**src/rtl/nand_logic_seq.sv**
```systemverilog
// nand_logic_seq
// Multi-cycle 4-bit logic unit whose only datapath is one external quad
// 2-input NAND package. Each STEP cycle drives one NAND layer onto the four
// gates (one gate per bit) and latches the gate outputs into a temporary or,
// on the final layer, into the result register.

module nand_logic_seq (
   input  logic       clk,
   input  logic       rst,
   input  logic       start,
   input  logic [2:0] op,
   input  logic [3:0] a,
   input  logic [3:0] b,
   output logic [3:0] gate_x,
   output logic [3:0] gate_y,
   input  logic [3:0] gate_z,
   output logic       busy,
   output logic       done,
   output logic [3:0] result
);

   localparam logic [1:0] ST_IDLE = 2'd0;
   localparam logic [1:0] ST_STEP = 2'd1;
   localparam logic [1:0] ST_DONE = 2'd2;

   localparam logic [2:0] OP_NAND = 3'b000;
   localparam logic [2:0] OP_AND  = 3'b001;
   localparam logic [2:0] OP_OR   = 3'b010;
   localparam logic [2:0] OP_NOR  = 3'b011;
   localparam logic [2:0] OP_XOR  = 3'b100;
   localparam logic [2:0] OP_XNOR = 3'b101;
   localparam logic [2:0] OP_NOT  = 3'b110;
   localparam logic [2:0] OP_BUF  = 3'b111;

   logic [1:0] state_q, state_d;
   logic [2:0] step_q, step_d;
   logic [2:0] op_q, op_d;
   logic [3:0] a_q, a_d;
   logic [3:0] b_q, b_d;
   logic [3:0] t1_q, t1_d;
   logic [3:0] t2_q, t2_d;
   logic [3:0] t3_q, t3_d;
   logic [3:0] result_q, result_d;

   logic [3:0] gateX;
   logic [3:0] gateY;
   logic       wrT1;
   logic       wrT2;
   logic       wrT3;
   logic       wrRes;
   logic       accept;

   // Decode the current (op, step) into the NAND layer to drive and the
   // register that captures its output; writing the result marks the last step.
   always_comb begin
      gateX = 4'h0;
      gateY = 4'h0;
      wrT1  = 1'b0;
      wrT2  = 1'b0;
      wrT3  = 1'b0;
      wrRes = 1'b0;
      if (state_q == ST_STEP) begin
         case (op_q)
            OP_NAND: begin
               gateX = a_q; gateY = b_q; wrRes = 1'b1;
            end
            OP_AND: begin
               case (step_q)
                  3'd1:    begin gateX = a_q;  gateY = b_q;  wrT1  = 1'b1; end
                  default: begin gateX = t1_q; gateY = t1_q; wrRes = 1'b1; end
               endcase
            end
            OP_OR: begin
               case (step_q)
                  3'd1:    begin gateX = a_q;  gateY = a_q;  wrT1  = 1'b1; end
                  3'd2:    begin gateX = b_q;  gateY = b_q;  wrT2  = 1'b1; end
                  default: begin gateX = t1_q; gateY = t2_q; wrRes = 1'b1; end
               endcase
            end
            OP_NOR: begin
               case (step_q)
                  3'd1:    begin gateX = a_q;  gateY = a_q;  wrT1  = 1'b1; end
                  3'd2:    begin gateX = b_q;  gateY = b_q;  wrT2  = 1'b1; end
                  3'd3:    begin gateX = t1_q; gateY = t2_q; wrT3  = 1'b1; end
                  default: begin gateX = t3_q; gateY = t3_q; wrRes = 1'b1; end
               endcase
            end
            OP_XOR: begin
               case (step_q)
                  3'd1:    begin gateX = a_q;  gateY = b_q;  wrT1  = 1'b1; end
                  3'd2:    begin gateX = a_q;  gateY = t1_q; wrT2  = 1'b1; end
                  3'd3:    begin gateX = b_q;  gateY = t1_q; wrT3  = 1'b1; end
                  default: begin gateX = t2_q; gateY = t3_q; wrRes = 1'b1; end
               endcase
            end
            OP_XNOR: begin
               case (step_q)
                  3'd1:    begin gateX = a_q;  gateY = b_q;  wrT1  = 1'b1; end
                  3'd2:    begin gateX = a_q;  gateY = t1_q; wrT2  = 1'b1; end
                  3'd3:    begin gateX = b_q;  gateY = t1_q; wrT3  = 1'b1; end
                  3'd4:    begin gateX = t2_q; gateY = t3_q; wrT1  = 1'b1; end
                  default: begin gateX = t1_q; gateY = t1_q; wrRes = 1'b1; end
               endcase
            end
            OP_NOT: begin
               gateX = a_q; gateY = a_q; wrRes = 1'b1;
            end
            OP_BUF: begin
               case (step_q)
                  3'd1:    begin gateX = a_q;  gateY = a_q;  wrT1  = 1'b1; end
                  default: begin gateX = t1_q; gateY = t1_q; wrRes = 1'b1; end
               endcase
            end
            default: begin
               gateX = 4'h0; gateY = 4'h0;
            end
         endcase
      end
   end

   // A request is taken whenever no operation is in flight, which includes
   // the DONE cycle so back-to-back operations run without an idle gap.
   assign accept = start && (state_q != ST_STEP);

   // Next-state logic: sequence the steps, latch the gate outputs, and
   // capture operands on an accepted request.
   always_comb begin
      state_d  = state_q;
      step_d   = step_q;
      op_d     = op_q;
      a_d      = a_q;
      b_d      = b_q;
      t1_d     = t1_q;
      t2_d     = t2_q;
      t3_d     = t3_q;
      result_d = result_q;
      case (state_q)
         ST_IDLE, ST_DONE: begin
            if (accept) begin
               state_d = ST_STEP;
               step_d  = 3'd1;
               op_d    = op;
               a_d     = a;
               b_d     = b;
            end else begin
               state_d = ST_IDLE;
            end
         end
         ST_STEP: begin
            if (wrT1) t1_d = gate_z;
            if (wrT2) t2_d = gate_z;
            if (wrT3) t3_d = gate_z;
            if (wrRes) begin
               result_d = gate_z;
               state_d  = ST_DONE;
            end else begin
               step_d = step_q + 3'd1;
            end
         end
         default: begin
            state_d = ST_IDLE;
         end
      endcase
   end

   // State registers; reset aborts any operation in flight and clears the result.
   always_ff @(posedge clk) begin
      if (rst) begin
         state_q  <= ST_IDLE;
         step_q   <= 3'd0;
         op_q     <= 3'd0;
         a_q      <= 4'h0;
         b_q      <= 4'h0;
         t1_q     <= 4'h0;
         t2_q     <= 4'h0;
         t3_q     <= 4'h0;
         result_q <= 4'h0;
      end else begin
         state_q  <= state_d;
         step_q   <= step_d;
         op_q     <= op_d;
         a_q      <= a_d;
         b_q      <= b_d;
         t1_q     <= t1_d;
         t2_q     <= t2_d;
         t3_q     <= t3_d;
         result_q <= result_d;
      end
   end

   assign gate_x = gateX;
   assign gate_y = gateY;
   assign busy   = (state_q == ST_STEP);
   assign done   = (state_q == ST_DONE);
   assign result = result_q;

endmodule
```
**config.mk**
```make
export PLATFORM = asap7
export DESIGN_NAME = nand_logic_seq
export DESIGN_NICKNAME = d
export VERILOG_FILES = /design/src/rtl/nand_logic_seq.sv
export SDC_FILE = /design/constraint.sdc
export NUM_CORES = 1
export LEC_CHECK = 0
export BUFFER_PORTS_ARGS = -buffer_cell BUFx2_ASAP7_75t_R
export CORE_ASPECT_RATIO = 1.75
export CORE_MARGIN = 1.2
export CORE_UTILIZATION = 30
export CORNER = TC
export CTS_CLUSTER_SIZE = 20
export DETAILED_ROUTE_END_ITERATION = 6
export PLACE_DENSITY_LB_ADDON = 0.08
export SETUP_SLACK_MARGIN = 5.0
export SKIP_LAST_GASP = 1
export SLEW_MARGIN = 10
export SYNTH_ARGS = -nofsm -noshare
export SYNTH_HDL_FRONTEND = slang
export SYNTH_SLANG_ARGS = --single-unit
```
**constraint.sdc**
```tcl
# times in ps, capacitances in fF
create_clock -name clk -period 310 [get_ports clk]
set_clock_uncertainty 10 [all_clocks]
set_input_delay 31 -clock clk [delete_from_list [all_inputs] [get_ports clk]]
set_output_delay 31 -clock clk [all_outputs]
set_load 2 [all_outputs]
```
# After elaboration in Yosys (flattened, before gate mapping)
# Index checks and enable logic that the tools add are counted.
dict set report op_classes {
  div_mod_pow 0
  magnitude_cmp 0
  n_addsub 1
  muxes 36
  n_shift 0
  eq_ne 17
  n_reduce_logical 22
  n_mul 0
  bitwise 0
}
# op n
set ops {}
lappend ops {{case mux 4 bit (2 select lines)} 5}
lappend ops {{case mux 4 bit (3 select lines)} 3}
lappend ops {{case mux 4 bit (8 select lines)} 1}
lappend ops {{case mux 4 bit (6 select lines)} 1}
lappend ops {{two-way mux 4 bit} 4}
lappend ops {{== test 3 bit (second input constant)} 5}
lappend ops {{two-way mux 1 bit} 15}
lappend ops {{OR reduction 2 bit} 7}
lappend ops {{== test 3 x 2 -> 1 bit (second input constant)} 4}
lappend ops {{AND reduction 2 bit} 5}
lappend ops {{OR reduction 4 bit} 2}
lappend ops {{== test 3 x 1 -> 1 bit (second input constant)} 2}
lappend ops {{two-way mux 3 bit} 2}
lappend ops {{case mux 3 bit (2 select lines)} 1}
lappend ops {{OR reduction 3 bit} 2}
lappend ops {{case mux 1 bit (5 select lines)} 1}
lappend ops {{OR reduction 5 bit} 1}
lappend ops {{!= test 2 x 1 -> 1 bit (second input constant)} 2}
lappend ops {{!= test 2 bit (second input constant)} 2}
lappend ops {{case mux 2 bit (2 select lines)} 1}
lappend ops {{adder 3 x 1 -> 3 bit (second input constant)} 1}
lappend ops {{zero test 3 bit} 1}
lappend ops {{AND reduction 3 bit} 1}
lappend ops {{== test 2 x 1 -> 1 bit (second input constant)} 1}
lappend ops {{other kinds (6)} 6}
dict set report totals {
  memories 0
  mem_bits_ro 0
  ramBits 0
  latchBits 0
  ff_bits 32
  input_bits 18
}

# Longest topological paths before layout
# Gate-level depths: netlist (run 1).
dict set report depth {
  depth_word 7
  depth_mapped 8
  mapped_depth_nobuf 6
}

# Least setup slack after synthesis (run 1)
# No wires, ideal clock.
dict set report synth_path {
  path_type {flip-flop to output port}
  from {register step_q[2]}
  to {output port gate_x[2]}
  n_path_buf 1
  t_required_ps 269.0
  path_stages_with_launch 8
  t_arrival_ps 269.1
  setup_slack_ps -0.1
  cell_sequence {DFFHQNx1 -> INVx4 -> BUFx6f -> OR4x1 -> OA211x2 -> OA21x2 -> OA211x2 -> AOI221x1}
}
dict set report synth_via {
  elab_chain_cells 5
  word_cells_on_any_way 12
  classes_between {4 x eq/ne; 7 x mux; 1 x reduce/logical}
}
# item line
set synth_lines {}
lappend synth_lines {{start, declared} 36} ;# logic [2:0] step_q, step_d;
lappend synth_lines {{start signal, assigned} 180} ;# step_q <= step_d;
lappend synth_lines {{== test 3 x 1 -> 1 bit / == test 3 x 2 -> 1 bit (equally long branches)} n/a}
lappend synth_lines {{OR reduction 2 bit (no line)} n/a}
lappend synth_lines {{case mux 4 bit (3 select lines) / case mux 4 bit (2 select lines) (equally long branches)} {97, 89}}
lappend synth_lines {{case mux 4 bit (6 select lines) *} 63} ;# case (op_q)
lappend synth_lines {{two-way mux 4 bit *} 62} ;# if (state_q == ST_STEP) begin
lappend synth_lines {{end, declared} 14} ;# output logic [3:0] gate_x,
# Every way passes the cells marked *; elsewhere a longest branch is shown, timed or not.

# Worst setup path in the final report (run 1)
dict set report layout_path {
  from {register step_q[0]}
  to {output port gate_y[3]}
}
dict set report layout_via {
  elab_chain_cells 5
  word_cells_on_any_way 13
  classes_between {4 x eq/ne; 8 x mux; 1 x reduce/logical}
}
# item line
set layout_lines {}
lappend layout_lines {{== test 3 x 2 -> 1 bit, on equally long branches} {81, 89, 74}}
lappend layout_lines {{OR reduction 2 bit (no line)} n/a}
lappend layout_lines {{case mux 4 bit (2 select lines)} 89} ;# case (step_q)
lappend layout_lines {{case mux 4 bit (8 select lines) *} 63}
lappend layout_lines {{two-way mux 4 bit *} 62}
lappend layout_lines {{end, declared} 15} ;# output logic [3:0] gate_y,
# Marks and branches as above.

==> metrics.csv, run 1 <==
metric;value;unit
synth_compound_area_share;39.05;%
grt_start_max_net_pins;24;
rsz0062_at_grt;yes;
routedWlPerCell;2.330;um
cts_root_buffer;BUFx4;
setup_slack;-74.28;ps
grt_pass1_vias;3254;
wl_m3;664;um
layout.nets;412;
powerDensity;7137;nW/um2
grt_usage;7.364;%
drt_first_pass_iters;4;
required;269;ps
violations;setup timing;
finalMaxSlewViolations;0;
cts_max_level;2;
ys_async_sr_fraction;0;%
yosysTopAreaCell;DFFHQNx1;
synth_nets;326;
yosysTopAreaCellShare;24.24;%
wl_m4;54;um
ys_seq_area_share;24.24;%
pre_cts_ws;-22.67;ps
synth.most_common_cell;OA211x2;
grt_pass1_wl;1763;um
hold_ws;1.518;ps
yosysUniqueCellTypes;40;
cts_tree;built;
regToRegEndpoint;state_q[0];
cts_sinks;32;
cts_buffer_depth;2;
maxCapViolCount;0;
clock_latency;55;ps
ys_seq_elements;32;
hpwl;945.5;um
cp_max_fo;9;
setup_viol_count_final;8;
grt_remaining_overflow;0;
synthAdderAreaFrac;0;%
m2Wirelength;403;um
drtIter0Drc;97;
synth_comb_area_leader;compound AO/OA/AOI/OAI gates;
timing.fmax;2602;MHz
outcome;finished with violations;
clkTransAtPathRegs;22;ps
whs_endpoint;t3_q[2];
dieArea;190.6;um2
synth_flop_cell;DFFHQNx1;
syn_area;38.49;um2
worst_pin_slew;105.0;ps
ant_nets;0;
hold_violations;0;
synthCells;308;
place_congestion;0.6126;
vdd_drop_max;0.001781;V
r2r_cells;8;
final_cells;503;
worstSetupEndpointType;output port;
drcViolationCount;0;
die_x;10.96;um
post-route-min-period;384.3;ps
r2r_slack;4;ps
cts_buffers;5;
via_per_inst;7.068;
p_leak;49.77;nW
start_util;31.14;%
synthTopCellsByArea;DFFHQNx1 24%, OA211x2 11%, NAND2x1 7.3%;
layout-drive-gt1-share;55.70;%
min_period_over_period;124.0;%
slew-limit-headroom;67.19;%
ioPinCount;32;
core_area;123.6;um2
antennaDiodeCount;0;
synth_xor_area_share;1.742;%
synthSimpleGateAreaFrac;26.74;%
hp-start;gate_z[2];
crit_chain;BUFx6f, OR3x2, AND2x2, OA33x2, OA211x2, AOI221x1, BUFx2;
io_buffers;31;
cp_num_buf_inv;2;
hold_depth;2;
critPathKind;reg -> out;
hold_class;in -> reg;
rows;54;
vias;3555;
yosys-top-cells-count;37 x OA211x2, 32 x DFFHQNx1, 32 x NAND2x1, 26 x AO21x1, 19 x OR3x1;
yosysWarnings;1;
dp_cells;477;
crit_slowest_cell;DFFHQNx2;
totalWireLength;1172;um
area_delta_synth_final;28.41;%
syn_area_per_cell;0.1250;um2
reg2reg_from;step_q[0];
critPathLaunchType;flop;
die_h;17.38;um
path_delay_family;compound AO/OA/AOI/OAI gates;
cpPeakStageDelay;78;ps
arrival;343;ps
[cell usage in the layout (no fill, tap or decap), types with 2 or more instances in the layout]
cell      count
BUFx3        51
AO22x1        7
AOI221x1      6
OA211x2      37
AND2x4        4
BUFx4         5
OR3x1        18
AND4x1        2
OA21x2       15
XOR2x2        2
OA22x2        5
BUFx6f       11
NAND2x2       2
OR3x2         2
AO221x1      10
AO21x1       25
INVx2         3
OA222x2       4
NOR2x1        2
AND5x1        5
INVx1        11
XNOR2x1       2
AND2x2       17
OA33x2        2
AOI211x1      2
NAND2x1      30
AND3x1        8
OR2x2         8
AO32x1        4
DFFHQNx1     30
DFFHQNx2      2
AOI21x1       2
BUFx2        41
OR4x1         8
[metal layers]
metal / global-route usage, % / part of all wire (%) / up-vias
M5: 2.555 / 4.2 / 0
M7: 0 / 0 / -
M2: 13.58 / 34 / 1970
M4: 1.126 / 4.6 / 43
M6: 0 / 0 / 0
M3: 17.75 / 57 / 181
M1: - / - / 1361
[state kept, by name, summed over array words and instances, names as in the netlist, 3 cells and up]
register	flops
t1_q	4
result	4
op_q	3
t2_q	4
t3_q	4
step_q	3
a_q	4
b_q	4
[worst max path at each step]
stage                         start         to  slack (ps)  depth (start not counted)
after floorplan           step_q[0]  gate_x[3]           5                          7
after global placement    step_q[0]  gate_y[3]         -19                          7
after detailed placement  step_q[0]  gate_y[3]         -23                          7
after CTS                 step_q[0]  gate_y[3]         -76                          7
after global routing      step_q[0]  gate_y[3]         -84                          7
final                     step_q[0]  gate_y[3]         -74                          7
[through the flow]
stage               total power [mW]  instance area (um2)  utilization (%)  TNS [ps]
floorplan                     0.2253                38.51                -         0
global placement              0.2609                46.69            37.77    -245.8
detailed placement            0.2605                46.69            37.77    -246.2
CTS                           0.3531                48.93            39.58    -568.6
global route                  0.3624                49.43            39.99    -650.2
finish                        0.3527                49.43            39.99    -553.0
[report_power, final]
group	total, mW	leakage [nW]	switching (mW)	internal (mW)
registers	0.135	7.23	0.00574	0.129
logic	0.128	41.5	0.0618	0.0658
clock network	0.0902	1.05	0.0432	0.0470
total	0.353	49.8	0.111	0.242
[what timing repair did]
item	CTS	global route
pin swaps	1	1
setup endpoints to repair	20	24
hold buffers	10	1
gates resized for setup	9	4
setup buffers	4	3
hold endpoints to repair	10	4
[final cells by class]
class,instances,area (um2)
clock inverter,1,0.07290
inverter,15,0.7436
clock buffer,7,0.7873
tap,108,3.149
sequential,32,9.360
timing repair buffer,103,9.098
fill,664,74.18
multi-input combinational,237,26.21
[worst reg2reg max path, stage delays in order, from the launching register on]
cell and delay [ps]:
DFFHQNx2 78, INVx2 31, BUFx3 32, NAND2x1 14, AO21x1 26, AO21x2 39
BUFx3 28, AO21x1 23, AOI21x1 12
[cell families after synthesis]
| group | count (synthesis) |
|---|---|
| XOR/XNOR | 4 |
| buffers and inverters | 39 |
| AO/OA/AOI/OAI | 123 |
| AND/OR/NAND/NOR | 110 |
| flip-flops | 32 |
Note: power is estimated with default switching activity, not from simulation.
==> run 2, diff against run 1 <==
--- a/config.mk
+++ b/config.mk
@@ -7,12 +7,11 @@
 export LEC_CHECK = 0
 export BUFFER_PORTS_ARGS = -buffer_cell BUFx2_ASAP7_75t_R
 export CORE_ASPECT_RATIO = 1.75
-export CORE_MARGIN = 1.2
 export CORE_UTILIZATION = 30
 export CORNER = TC
 export CTS_CLUSTER_SIZE = 20
 export DETAILED_ROUTE_END_ITERATION = 6
-export PLACE_DENSITY_LB_ADDON = 0.08
+export PLACE_DENSITY = 0.56
 export SETUP_SLACK_MARGIN = 5.0
 export SKIP_LAST_GASP = 1
 export SLEW_MARGIN = 10
==> run 2 against run 1 <==
Die area fell by 5.9%; non-clock buffer count rose by 3; final area rose by 1.1%; largest power group unchanged; wire length fell by 6.1%; critical endpoint is now gate_x[3]; first-iteration DRC count fell by 6.2%; the run still ends with setup timing unresolved; register-to-register slack got worse by 31 ps.
==> metrics.csv, run 2 (synthesis results as in run 1) <==
metric;value;unit;change
outcome;finished with violations;;
violations;setup timing;;
totalWireLength;1100;um;-6.1%
grt_start_max_net_pins;26;;+8.3%
post-route-min-period;381.1;ps;-3.135 ps
powerDensity;7090;nW/um2;-0.65%
cts_root_buffer;BUFx4;;
setup_slack;-71.14;ps;+3.135 ps
core_area;126.7;um2;+2.5%
dieArea;179.4;um2;-5.9%
ant_nets;0;;unchanged
critPathLaunchType;flop;;
finalMaxSlewViolations;0;;unchanged
crit_path_frequent_cell;OA211x2;;
vias;3520;;-0.98%
grt_pass1_wl;1686;um;-4.4%
cts_max_level;2;;unchanged
p_leak;50.87;nW;+2.2%
min_period_over_period;122.9;%;-1.0 points
ioPinCount;32;;unchanged
layout.nets;415;;+0.73%
slew-limit-headroom;57.46;%;-9.7 points
clkTransAtPathRegs;21;ps;about the same
critPathKind;reg -> out;;
timing.fmax;2624;MHz;+0.82%
crit_chain;BUFx3, OR4x1, AO21x1, OA211x2, OA211x2, AOI211x1, BUFx2;;
fill_cells;667;;+0.45%
fin_util;39.45;%;-0.54 points
worst_pin_slew;136.1;ps;+31.14 ps
layout_common_cells;54 x BUFx3, 40 x BUFx2, 37 x OA211x2;;
cpPeakStageDelay;75;ps;-3 ps
seqCellArea;9.375;um2;+0.16%
arrival;340;ps;-3 ps
area_delta_synth_final;29.85;%;
grt_remaining_overflow;0;;unchanged
multi_input_area;26.27;um2;+0.22%
place_area;46.63;um2;-0.13%
die_x;10.56;um;-3.6%
via_per_inst;6.929;;-2.0%
hold_class;in -> reg;;
cts_buffer_depth;2;;unchanged
dp_cells;479;;+0.42%
cp_num_buf_inv;2;;unchanged
cts_sinks;32;;unchanged
final_cell_area;49.98;um2;+1.1%
routedWlPerCell;2.165;um;-7.1%
grt_pass1_vias;3399;;+4.5%
clock_latency;55;ps;about the same
required;269;ps;about the same
cp_max_fo;8;;-1
worstSetupEndpointType;output port;;
drtIter0Drc;91;;-6.2%
setup_viol_count_final;13;;+5
cts_buffers;5;;unchanged
vdd_drop_max;0.001448;V;-19%
hold_ws;1.809;ps;+0.2912 ps
r2r_slack;-27;ps;-31 ps
drt_first_pass_iters;4;;unchanged
layout_commonest_cell;BUFx3;;
cts_tree;built;;
io_buffers;31;;unchanged
drcViolationCount;0;;unchanged
rsz0062_at_grt;yes;;
hold_violations;0;;unchanged
hpwl;898.7;um;-4.9%
path_delay_family;compound AO/OA/AOI/OAI gates;;
crit_slowest_cell;DFFHQNx2;;
layout-drive-gt1-share;56.03;%;+0.33 points
place_congestion;0.6043;;-1.4%
grt_usage;7.519;%;+0.16 points
rows;55;;+1.9%
die_h;16.98;um;-2.3%
maxCapViolCount;0;;unchanged
antennaDiodeCount;0;;unchanged
start_util;30.38;%;-0.76 points
final_cells;508;;+0.99%
## run 2: report_power, final
part	leakage (nW)	internal (mW)	switching, mW	total (mW)
Clock	1.05	0.0470	0.0430	0.0900
Combinational	42.5	0.0683	0.0613	0.130
Sequential	7.29	0.129	0.00558	0.135
## run 2: what timing repair did
action / in CTS / in global routing
hold buffers: 12 / 1
hold endpoints to repair: 15 / 1
setup endpoints to repair: 17 / 23
gates resized for setup: 19 / 6
setup buffers: 8 / 0
pin swaps: 7 / 7
## run 2: layout make-up
cell class	count	area share, %
Tap cell	110	6.418
Timing Repair Buffer	106	18.93
Multi-Input combinational cell	237	52.57
Clock buffer	7	1.575
Clock inverter	1	0.1459
Sequential cell	32	18.76
Inverter	15	1.604
## run 2: path summary, 6_finish.rpt
check | startpoint | to | cells after the start
min reg2reg | t3_q[3] | t3_q[3] | 2
max reg2reg | step_q[1] | result[0] | 9
max | step_q[0] | gate_x[3] | 7
min | gate_z[3] | t3_q[3] | 2
## run 2: worst register-to-register path: cells and delay by family (launching register included)
family / cells / stage delay, ps
compound gates: 2 / 62
buf+inv: 4 / 84
simple gates: 3 / 98
flops: 1 / 72
## run 2: metal layers
| layer | GRT usage [%] | vias up | wire, um |
|---|---|---|---|
| M5 | 4.115 | 0 | 76 |
| M4 | 1.204 | 57 | 54 |
| M2 | 12.72 | 1907 | 346 |
| M6 | 0 | 0 | 0 |
| M7 | 0 | - | 0 |
| M3 | 17.98 | 188 | 621 |
| M1 | - | 1368 | - |
## run 2: stage by stage
| step | setup slack (ps) | power [mW] | setup TNS [ps] |
|---|---|---|---|
| after floorplan | 4.580 | 0.2253 | 0 |
| after global placement | -20.63 | 0.2591 | -134.7 |
| after detailed placement | -24.54 | 0.2595 | -160.5 |
| after CTS | -71.25 | 0.3545 | -649.2 |
| after global routing | -80.56 | 0.3650 | -767.8 |
| final | -71.14 | 0.3544 | -660.2 |
==> run 3, diff against run 2 <==
--- a/config.mk
+++ b/config.mk
@@ -11,7 +11,7 @@
 export CORNER = TC
 export CTS_CLUSTER_SIZE = 20
 export DETAILED_ROUTE_END_ITERATION = 6
-export PLACE_DENSITY = 0.56
+export PLACE_DENSITY_LB_ADDON = 0.08
 export SETUP_SLACK_MARGIN = 5.0
 export SKIP_LAST_GASP = 1
 export SLEW_MARGIN = 10
==> run 3 against run 2 <==
The flow still finishes with violations (setup timing); non-clock buffer count decreased by 2; clock power rose by 36%; sequential share of layout area about the same; die area is the same; utilization about the same; critical endpoint is now gate_x[2]; highest routed layer unchanged.
==> metrics.csv, run 3 (synthesis results as in run 1) <==
metric;value;unit;change
cts_root_buffer;BUFx4;;
final_cells;506;;-0.39%
hold_violations;0;;unchanged
dieArea;179.4;um2;unchanged
ioPinCount;32;;unchanged
hold_class;in -> reg;;
rsz0062_at_grt;yes;;
reg2reg_from;step_q[2];;
setup_tns;-507.3;ps;+152.9 ps
rows;55;;unchanged
io_buffers;31;;unchanged
p_total;385.6;uW;+8.8%
power.share.clock;31.6;%;+6.2 points
r2r_cells;7;;-2
finalMaxSlewViolations;0;;unchanged
crit_slowest_cell;DFFHQNx1;;
busiest_layer;M3;;
cpPeakStageDelay;55;ps;-19 ps
cts_tree;built;;
routedWlPerCell;2.330;um;+7.6%
crit_chain;BUFx3, BUFx6f, OR4x1, OA211x2, OA21x2, OA211x2, AOI221x1, BUFx3;;
layout_common_cells;54 x BUFx3, 39 x BUFx2, 37 x OA211x2;;
cts_max_level;2;;unchanged
worstSetupEndpointType;output port;;
layout.nets;413;;-0.48%
cts_buffers;5;;unchanged
maxCapViolCount;0;;unchanged
hpwl;951.8;um;+5.9%
p_int;271.9;uW;+11%
die_h;16.98;um;unchanged
grt_pass1_wl;1777;um;+5.4%
pre_cts_ws;-11.37;ps;+13.17 ps
hold_depth;4;;+2
antennaDiodeCount;0;;unchanged
drtIter0Drc;59;;-35%
layout_commonest_cell;BUFx3;;
critPathKind;reg -> out;;
ant_nets;0;;unchanged
grtUsagem4;1.249;%;+0.045 points
timing.fmax;2646;MHz;+0.86%
regToRegEndpoint;t1_q[2];;
core_area;126.7;um2;unchanged
outcome;finished with violations;;
arrival;337;ps;-3 ps
drcViolationCount;0;;unchanged
required;269;ps;about the same
cts_sinks;32;;unchanged
vias;3550;;+0.85%
crit_start;step_q[0];;
path_delay_family;compound AO/OA/AOI/OAI gates;;
powerDensity;7721;nW/um2;+8.9%
totalWireLength;1179;um;+7.2%
worst_pin_slew;103.4;ps;-32.76 ps
violations;setup timing;;
clkTransAtPathRegs;22;ps;about the same
r2r_slack;4;ps;+32 ps
via_per_inst;7.016;;+1.3%
grt_pass1_vias;3309;;-2.6%
m3_usage;19.16;%;+1.2 points
cp_max_fo;7;;-1
place_congestion;0.6145;;+1.7%
area_delta_synth_final;29.74;%;about the same
m2_usage;15.18;%;+2.5 points
slew-limit-headroom;67.69;%;+10 points
fill_cells;683;;+2.4%
setup_viol_count_final;8;;-5
layout-drive-gt1-share;55.81;%;-0.22 points
min_period_over_period;121.9;%;-1.1 points
cts_buffer_depth;2;;unchanged
p_seq_share;34.8;%;-3.2 points
die_x;10.56;um;unchanged
whs_endpoint;step_q[2];;
grt_usage;8.158;%;+0.64 points
dp_cells;480;;+0.21%
start_util;30.38;%;unchanged
vdd_drop_max;0.003629;V;+150%
switching_share;29.46;%;-1.5 points
drt_first_pass_iters;4;;unchanged
hp-start;rst;;
cp_num_buf_inv;3;;+1
grt_remaining_overflow;0;;unchanged
critPathLaunchType;flop;;
p_leak;50.26;nW;-1.2%
clock_latency;56;ps;about the same
setup_slack;-67.88;ps;+3.268 ps
grt_start_max_net_pins;24;;-7.7%
hold_ws;5.954;ps;+4.144 ps
comb_power_share;33.6;%;-3.0 points
p_switching;113.6;uW;+3.4%
post-route-min-period;377.9;ps;-3.268 ps
run 3: changes by cell type in the layout (fill, tap and decap cells not counted), moves of 2 or more:
cell and change:
AND2x2 +2, AND2x4 -2, BUFx6f -2, DFFHQNx1 +2
DFFHQNx2 -2
run 3: worst reg2reg max path, stage delays in order, from the launching register on:
cell      delay (ps)
DFFHQNx2          77
INVx4             25
BUFx3             28
AND5x1            44
NOR2x1            13
OR3x2             50
NAND2x1           18
OA211x2           29
run 3: cell type report:
| cell class | count | area, um2 | share of cell area (%) |
|---|---|---|---|
| Sequential cell | 32 | 9.346 | 18.72 |
| Timing Repair Buffer | 104 | 9.171 | 18.36 |
| Clock buffer | 7 | 1.152 | 2.307 |
| Inverter | 15 | 0.7727 | 1.547 |
| Multi-Input combinational cell | 237 | 26.21 | 52.50 |
| Tap cell | 110 | 3.208 | 6.423 |
| Clock inverter | 1 | 0.07290 | 0.1460 |
run 3: timing repair:
| action | CTS | global route |
|---|---|---|
| hold endpoints to repair | 17 | 3 |
| hold buffers | 13 | 1 |
| setup buffers | 3 | 0 |
| gates cloned | 1 | 0 |
| setup endpoints to repair | 18 | 17 |
| gates resized for setup | 15 | 5 |
| pin swaps | 12 | 2 |
run 3: how the worst max path moves through the flow:
| stage | endpoint | slack (ps) | depth (start not counted) |
|---|---|---|---|
| 2_1_floorplan | gate_x[3] | 5 | 7 |
| 3_3_place_gp | gate_x[2] | -11 | 8 |
| 3_5_place_dp | gate_x[2] | -11 | 8 |
| 4_1_cts | gate_x[2] | -70 | 8 |
| 5_1_grt | gate_x[2] | -79 | 8 |
| 6_report | gate_x[2] | -68 | 8 |
run 3: per-layer routing:
| metal | routed length [um] | vias to the layer above | share of wire [%] |
|---|---|---|---|
| M1 | - | 1363 | - |
| M2 | 399 | 1957 | 34 |
| M3 | 657 | 183 | 56 |
| M4 | 56 | 47 | 4.7 |
| M5 | 65 | 0 | 5.5 |
| M6 | 0 | 0 | 0 |
| M7 | 0 | - | 0 |
run 3: metrics by stage:
stage	cell area [um2]	utilization, %
after floorplan	38.51	-
after global placement	46.83	36.96
after detailed placement	46.83	36.96
after CTS	49.69	39.22
after global routing	49.94	39.41
final	49.94	39.41
run 3: power by group through the flow:
stage / clock network, mW / logic [mW] / registers, mW
5_1_grt: 0.128 / 0.135 / 0.134
4_1_cts: 0.124 / 0.128 / 0.134
3_5_place_dp: 0 / 0.123 / 0.139
6_report: 0.122 / 0.130 / 0.134
2_1_floorplan: 0 / 0.0851 / 0.140
3_3_place_gp: 0 / 0.123 / 0.139
